`config.mk`:
```
export PLATFORM = asap7
export DESIGN_NAME = ghash_sched
export DESIGN_NICKNAME = d
export VERILOG_FILES = /design/src/rtl/ghash_sched.sv
export SDC_FILE = /design/constraint.sdc
export NUM_CORES = 2
export LEC_CHECK = 0
export BUFFER_PORTS_ARGS = -buffer_cell BUFx2_ASAP7_75t_R
export CORE_MARGIN = 0.5
export CORE_UTILIZATION = 46
export CORNER = TC
export DETAILED_ROUTE_END_ITERATION = 12
export HOLD_SLACK_MARGIN = 15.0
export PLACE_DENSITY = 0.73
export SYNTH_ARGS = -nofsm -noshare
export SYNTH_HDL_FRONTEND = slang
export SYNTH_SLANG_ARGS = --single-unit
```
`constraint.sdc`:
```
# times in ps, capacitances in fF
create_clock -name clk -period 280 [get_ports clk]
set_input_delay 14 -clock clk [delete_from_list [all_inputs] [get_ports clk]]
set_output_delay 14 -clock clk [all_outputs]
set_load 0.5 [all_outputs]
```
`src/rtl/ghash_sched.sv`:
```
// ghash_sched
//   Sequencing controller for the GCM authentication path. It accepts 128-bit
//   AAD / ciphertext blocks over a valid/ready stream and drives an external
//   fixed-latency GF(2^128) multiplier with the GHASH recurrence
//   Y_i = (Y_{i-1} xor X_i) * H. After the last block it appends the GCM
//   length block {len(A), len(C)} and emits tag = GHASH xor E(K,Y0).
//
//   All 128-bit buses use GCM bit order: index 0 is the x^0 coefficient and
//   is the leftmost (most significant) bit of a hex literal.
//
// Ports
//   clk        system clock, all logic on posedge
//   i_reset    synchronous active-high reset, priority over everything
//   h_key      hash subkey H, sampled when the first block of a message is accepted
//   ek0        E(K,Y0), sampled when the block with in_last=1 is accepted
//   in_valid   block present
//   in_ready   controller can accept a block this cycle
//   in_data    block data
//   in_aad     1 = AAD block, 0 = ciphertext block
//   in_last    final block of the message
//   mul_x      multiplier operand 1 (registered)
//   mul_h      multiplier operand 2 (registered, latched H)
//   mul_res    multiplier product, valid MUL_LAT edges after operand load
//   tag        authentication tag, held until the next tag
//   tag_valid  one-cycle pulse when tag updates
//   busy       message in progress (first block accepted, tag not yet emitted)
//
// Parameter
//   MUL_LAT    multiplier latency in clock edges, legal range 1..15

module ghash_sched #(
  parameter int unsigned MUL_LAT = 3
) (
  input  logic         clk,
  input  logic         i_reset,
  input  logic [0:127] h_key,
  input  logic [0:127] ek0,
  input  logic         in_valid,
  output logic         in_ready,
  input  logic [0:127] in_data,
  input  logic         in_aad,
  input  logic         in_last,
  output logic [0:127] mul_x,
  output logic [0:127] mul_h,
  input  logic [0:127] mul_res,
  output logic [0:127] tag,
  output logic         tag_valid,
  output logic         busy
);

  typedef enum logic [1:0] {
    ST_IDLE     = 2'd0,
    ST_WAIT_BLK = 2'd1,
    ST_WAIT_LEN = 2'd2
  } state_t;

  localparam logic [3:0] LAT = 4'(MUL_LAT);

  state_t       r_state;
  logic [0:127] r_y;
  logic [0:127] r_h;
  logic [0:127] r_ek0;
  logic [31:0]  r_aad_cnt;
  logic [31:0]  r_ct_cnt;
  logic [3:0]   r_lat_cnt;
  logic         r_first;   // next accepted block starts a new message
  logic         r_last;    // the block in flight is the final one

  logic [0:127] w_y_cur;
  logic [0:127] w_len_blk;

  // NOTE: in_ready is combinational on i_reset so that no block can be
  // accepted on an edge where reset is also sampled.
  assign in_ready = (r_state == ST_IDLE) && !i_reset;
  assign busy     = !r_first;

  // The first block of a message always chains from Y = 0.
  assign w_y_cur  = r_first ? '0 : r_y;

  // Bit lengths are block counts * 128, zero-extended to 64 bits each;
  // len(A) occupies bits 0..63, len(C) bits 64..127.
  assign w_len_blk = {25'd0, r_aad_cnt, 7'd0, 25'd0, r_ct_cnt, 7'd0};

  // NOTE: every register here is updated with non-blocking assignments so
  // all right-hand sides see the pre-edge state, as the hardware does.
  always_ff @(posedge clk) begin
    if (i_reset) begin
      r_state   <= ST_IDLE;
      r_y       <= '0;
      r_h       <= '0;
      r_ek0     <= '0;
      r_aad_cnt <= '0;
      r_ct_cnt  <= '0;
      r_lat_cnt <= '0;
      r_first   <= 1'b1;
      r_last    <= 1'b0;
      mul_x     <= '0;
      mul_h     <= '0;
      tag       <= '0;
      tag_valid <= 1'b0;
    end else begin
      tag_valid <= 1'b0;
      case (r_state)
        ST_IDLE: begin
          if (in_valid) begin
            if (r_first) begin
              r_h   <= h_key;
              mul_h <= h_key;
            end else begin
              mul_h <= r_h;
            end
            mul_x <= w_y_cur ^ in_data;
            if (in_aad) r_aad_cnt <= r_aad_cnt + 32'd1;
            else        r_ct_cnt  <= r_ct_cnt + 32'd1;
            if (in_last) begin
              r_ek0  <= ek0;
              r_last <= 1'b1;
            end
            r_first   <= 1'b0;
            r_lat_cnt <= LAT;
            r_state   <= ST_WAIT_BLK;
          end
        end

        ST_WAIT_BLK: begin
          r_lat_cnt <= r_lat_cnt - 4'd1;
          // The counter reaches zero on this edge: the product is ready.
          if (r_lat_cnt == 4'd1) begin
            r_y <= mul_res;
            if (r_last) begin
              mul_x     <= mul_res ^ w_len_blk;
              r_lat_cnt <= LAT;
              r_state   <= ST_WAIT_LEN;
            end else begin
              r_state   <= ST_IDLE;
            end
          end
        end

        ST_WAIT_LEN: begin
          r_lat_cnt <= r_lat_cnt - 4'd1;
          if (r_lat_cnt == 4'd1) begin
            tag       <= mul_res ^ r_ek0;
            tag_valid <= 1'b1;
            r_y       <= '0;
            r_aad_cnt <= '0;
            r_ct_cnt  <= '0;
            r_first   <= 1'b1;
            r_last    <= 1'b0;
            r_state   <= ST_IDLE;
          end
        end

        default: r_state <= ST_IDLE;
      endcase
    end
  end

endmodule

```
==> metrics.cfg <==
[drt]
drt_pre_antenna_iters = 4
wirelength_m2_um = 5670
dr.max_layer_used = M7
drt-vias-per-instance = 7.52
final_antenna_net_count = 0
drc_violation_count_after_routing = 0
vias = 54832
dr.first_iter.drc_count = 1357
route.final.wire_length_um = 21300
route.m3.wl_um = 10600
m4_length_um = 3020
route.detailed.wl_per_inst_um = 2.92

[place]
half_perimeter_wire_length_of_the_detailed_placement_result_um = 10500
gpl.final_weighted_congestion = 0.603
io_buffers = 903

[setup_path]
critical_path_required_ps = 367
critical_path.max_fanout = 9
crit_path_frequent_cell = BUFx12f_ASAP7_75t_R
timing.critical_path.cells = BUFx6f > BUFx12f > NAND3x2 > OR2x6 > BUFx12f > BUFx12f > NAND2x1 > OA211x2
r2r_cells = 8
cp-endpoint = r_h[30]
worst-path-stages = 8
critPathLaunch = r_state[0]
worst-path-buf-inv = 4
timing.rr.end = r_h[30]
worstSetupStartpointType = flop
critical-path-top-delay-family = buffers and inverters
regToRegStartpoint = r_state[0]
timing.setup.critical_path_class = flop to flop
worst_path_arrival_time_ps = 398
critical-path-slowest-cell = DFFHQNx3_ASAP7_75t_R
timing.critical_path.slowest_cell_delay_ps = 80
r2r_slack_ps = -31
crit_end_element = flop

[grt]
grt_pass1_vias = 41235
grt_start_max_net_pins = 113
globalRouteOverflowTotal = 0
global_route_wire_length_before_repair_um = 23300
global_route.usage.total = 0.160

[floorplan]
fp.dieArea_sq_mm = 0.00117
design.portCount = 904
row_count = 122
core_area_sq_mm = 0.00109
die-height_um = 34.2
start_util = 0.465
die_width_um = 34.2

[synth]
synth.cell_area_sq_um = 507
synth.yosys.seq_area_share = 0.410
synth_warnings = 1
synth_seq_cells = 713
postSynth.topFlopCell = DFFHQNx1_ASAP7_75t_R
synthCells = 3879
post_synth.cell_area_avg_sq_um = 0.131
async_flop_share = 0
post_synth_num_cell_types = 34
synthesis.nets = 4396

[final_layout]
seqCellArea_sq_um = 208
area_delta_synth_final_pct = 54.4
area_of_the_multi_input_gates_sq_um = 256
fill_cells = 3727
design.final.nets = 7475
drive_gt1_frac = 0.667
fin_util = 0.718
n_antenna_cell = 0

[timing]
grt_setup_unrepaired = true
clock-skew-final_ps = 12.2
final_hold_vio_count = 0
relSlewSlack = 0.219
final.min_clock_period_ps = 311
holdWs_ps = 20.3
setup_viol = 577
fmax_mhz = 3220
layout_worst_path_cycle_share = 1.11
timing_max_transition_violations_final = 0
setup_slack_ps = -30.5
worst_pin_slew_ps = 250

[run]
drv_cap = 0

[pwr]
power.density_mw_per_mm2 = 10100
design_power_total_mw = 7.89
power.ir.vdd_worst_v = 0.00626
static-leakage-power_nw = 769

[cts]
cts_root_buf = BUFx8_ASAP7_75t_R
clkSinkCount = 713
insertion_delay_to_the_later_sink_of_the_worst_skew_pair_ps = 103
numCtsBuffers = 41
tritoncts = done
clk_transition_reported_paths_ps = 20
clock_tree.buffer_depth = 3
cts.htree.levels = 2

[worst_hold_path]
hp-class = input port to flop

[outcome]
violations = setup timing
status = complete, but fails checks

## layout make-up
| class | count | area share |
|---|---|---|
| inverters | 536 | 0.0301 |
| clock inverters | 7 | 0.000801 |
| well taps | 306 | 0.0114 |
| repair buffers | 3351 | 0.345 |
| multi-input cells | 2315 | 0.327 |
| clock buffers | 62 | 0.0198 |
| flip-flops and latches | 713 | 0.266 |
## power by group
group	total (mW)	internal (mW)	switching (mW)
clock network	2.28	1.16	1.12
logic	2.20	1.27	0.932
registers	3.41	3.26	0.146
total	7.89	5.69	2.20
## worst min path at each step
stage | startpoint | endpoint | slack [ps] | cells after the start
6_report | in_data[84] | mul_x[84] | 20 | 6
4_1_cts | ek0[88] | r_ek0[88] | -31 | 4
3_3_place_gp | i_reset | r_state[0] | 47 | 2
2_1_floorplan | ek0[1] | r_ek0[1] | 33 | 1
3_5_place_dp | i_reset | r_state[0] | 47 | 2
5_1_grt | h_key[38] | r_h[38] | 16 | 6
## registers in the layout (all words and copies together) (netlist names)
register / count
mul_x: 128
r_ek0: 128
r_h: 128
r_y: 128
tag: 128
r_aad_cnt: 32
r_ct_cnt: 32
r_lat_cnt: 4
r_state: 2
r_first: 1
r_last: 1
tag_valid: 1
## synth_stat cells, types with 4 or more instances
| cell type | instances | area share |
|---|---|---|
| AND2x2_ASAP7_75t_R | 146 | 0.025 |
| AND3x1_ASAP7_75t_R | 40 | 0.0069 |
| AND4x1_ASAP7_75t_R | 5 | 0.0010 |
| AND5x1_ASAP7_75t_R | 5 | 0.0012 |
| AO211x2_ASAP7_75t_R | 4 | 0.0018 |
| AO21x1_ASAP7_75t_R | 18 | 0.0031 |
| AO32x1_ASAP7_75t_R | 125 | 0.029 |
| AOI211x1_ASAP7_75t_R | 6 | 0.0021 |
| AOI21x1_ASAP7_75t_R | 15 | 0.0035 |
| BUFx2_ASAP7_75t_R | 291 | 0.042 |
| BUFx3_ASAP7_75t_R | 22 | 0.0038 |
| DFFHQNx1_ASAP7_75t_R | 713 | 0.41 |
| INVx1_ASAP7_75t_R | 536 | 0.046 |
| NAND2x1_ASAP7_75t_R | 525 | 0.091 |
| NOR2x1_ASAP7_75t_R | 145 | 0.025 |
| NOR3x1_ASAP7_75t_R | 8 | 0.0025 |
| OA211x2_ASAP7_75t_R | 522 | 0.12 |
| OA21x2_ASAP7_75t_R | 146 | 0.029 |
| OAI21x1_ASAP7_75t_R | 27 | 0.0062 |
| OR2x2_ASAP7_75t_R | 20 | 0.0035 |
| OR3x1_ASAP7_75t_R | 189 | 0.033 |
| OR4x1_ASAP7_75t_R | 17 | 0.0034 |
| OR4x2_ASAP7_75t_R | 4 | 0.00092 |
| OR5x1_ASAP7_75t_R | 5 | 0.0012 |
| XNOR2x2_ASAP7_75t_R | 198 | 0.063 |
| XOR2x2_ASAP7_75t_R | 135 | 0.043 |
## metal layers
metal / global-route usage / vias to the layer above
M1: - / 18942
M2: 0.323 / 28190
M3: 0.342 / 6240
M4: 0.0517 / 1424
M5: 0.0608 / 26
M6: 0.000870 / 10
M7: 0 / -
## worst register-to-register path, stage delays in order (launching register included)
cell and delay, ps:
DFFHQNx3_ASAP7_75t_R 80, BUFx6f_ASAP7_75t_R 28, BUFx12f_ASAP7_75t_R 20, NAND3x2_ASAP7_75t_R 16
OR2x6_ASAP7_75t_R 36, BUFx12f_ASAP7_75t_R 37, BUFx12f_ASAP7_75t_R 24, NAND2x1_ASAP7_75t_R 17
OA211x2_ASAP7_75t_R 42
## cell families after synthesis
| logic type | Yosys count | synth area share |
|---|---|---|
| AOI/OAI and AO/OA | 867 | 0.196 |
| xor gates and xnor gates | 333 | 0.105 |
| buffers and inverters | 853 | 0.0930 |
| DFF | 713 | 0.410 |
| and+or+nand+nor | 1113 | 0.195 |
## cell usage in the layout (no fill, tap or decap), types with 5 or more instances in the layout
master                netlist  layout
AND4x1_ASAP7_75t_R          5       5
INVx1_ASAP7_75t_R         536     532
AND3x1_ASAP7_75t_R         40      39
DFFHQNx1_ASAP7_75t_R      713     711
BUFx4f_ASAP7_75t_R          2      15
AOI211x1_ASAP7_75t_R        6       6
XOR2x2_ASAP7_75t_R        135     135
BUFx3_ASAP7_75t_R          22     196
OA21x2_ASAP7_75t_R        146     146
BUFx6f_ASAP7_75t_R          2      93
NAND2x2_ASAP7_75t_R         0      42
OA211x2_ASAP7_75t_R       522     522
NOR2x1_ASAP7_75t_R        145     143
BUFx16f_ASAP7_75t_R         0      40
OR4x1_ASAP7_75t_R          17      17
AOI21x1_ASAP7_75t_R        15      15
XNOR2x2_ASAP7_75t_R       198     198
AO32x1_ASAP7_75t_R        125     125
OR2x2_ASAP7_75t_R          20      18
BUFx10_ASAP7_75t_R          0      10
INVx3_ASAP7_75t_R           0       5
BUFx12f_ASAP7_75t_R         0      68
NAND2x1_ASAP7_75t_R       525     483
OR3x1_ASAP7_75t_R         189     189
AO211x2_ASAP7_75t_R         4       5
BUFx4_ASAP7_75t_R           0      16
OR5x1_ASAP7_75t_R           5       5
AND2x2_ASAP7_75t_R        146     144
AO21x1_ASAP7_75t_R         18      16
NOR3x1_ASAP7_75t_R          8       8
OAI21x1_ASAP7_75t_R        27      27
BUFx2_ASAP7_75t_R         291    2964
BUFx8_ASAP7_75t_R           0       7
## per-stage QoR
stage | worst slack [ps] | cell area, sq um | cells | TNS [ps]
CTS | -22.0 | 695 | 6204 | -5294
floorplan | -22.1 | 509 | 3879 | -384
detailed placement | -27.7 | 590 | 5059 | -7677
global route | -35.0 | 783 | 7290 | -10491
global placement | -23.8 | 590 | 5059 | -6709
finish | -30.5 | 783 | 7290 | -7654
## what timing repair did
action                                   CTS  global route
pin swaps                                  9            32
endpoints found under the hold margin    666           386
setup buffers                             12            40
endpoints found under the setup margin   629           692
gates cloned                              30            31
gates resized for setup                  152           105
hold buffers                            1035          1016
Power figures use the tool's default switching activity.
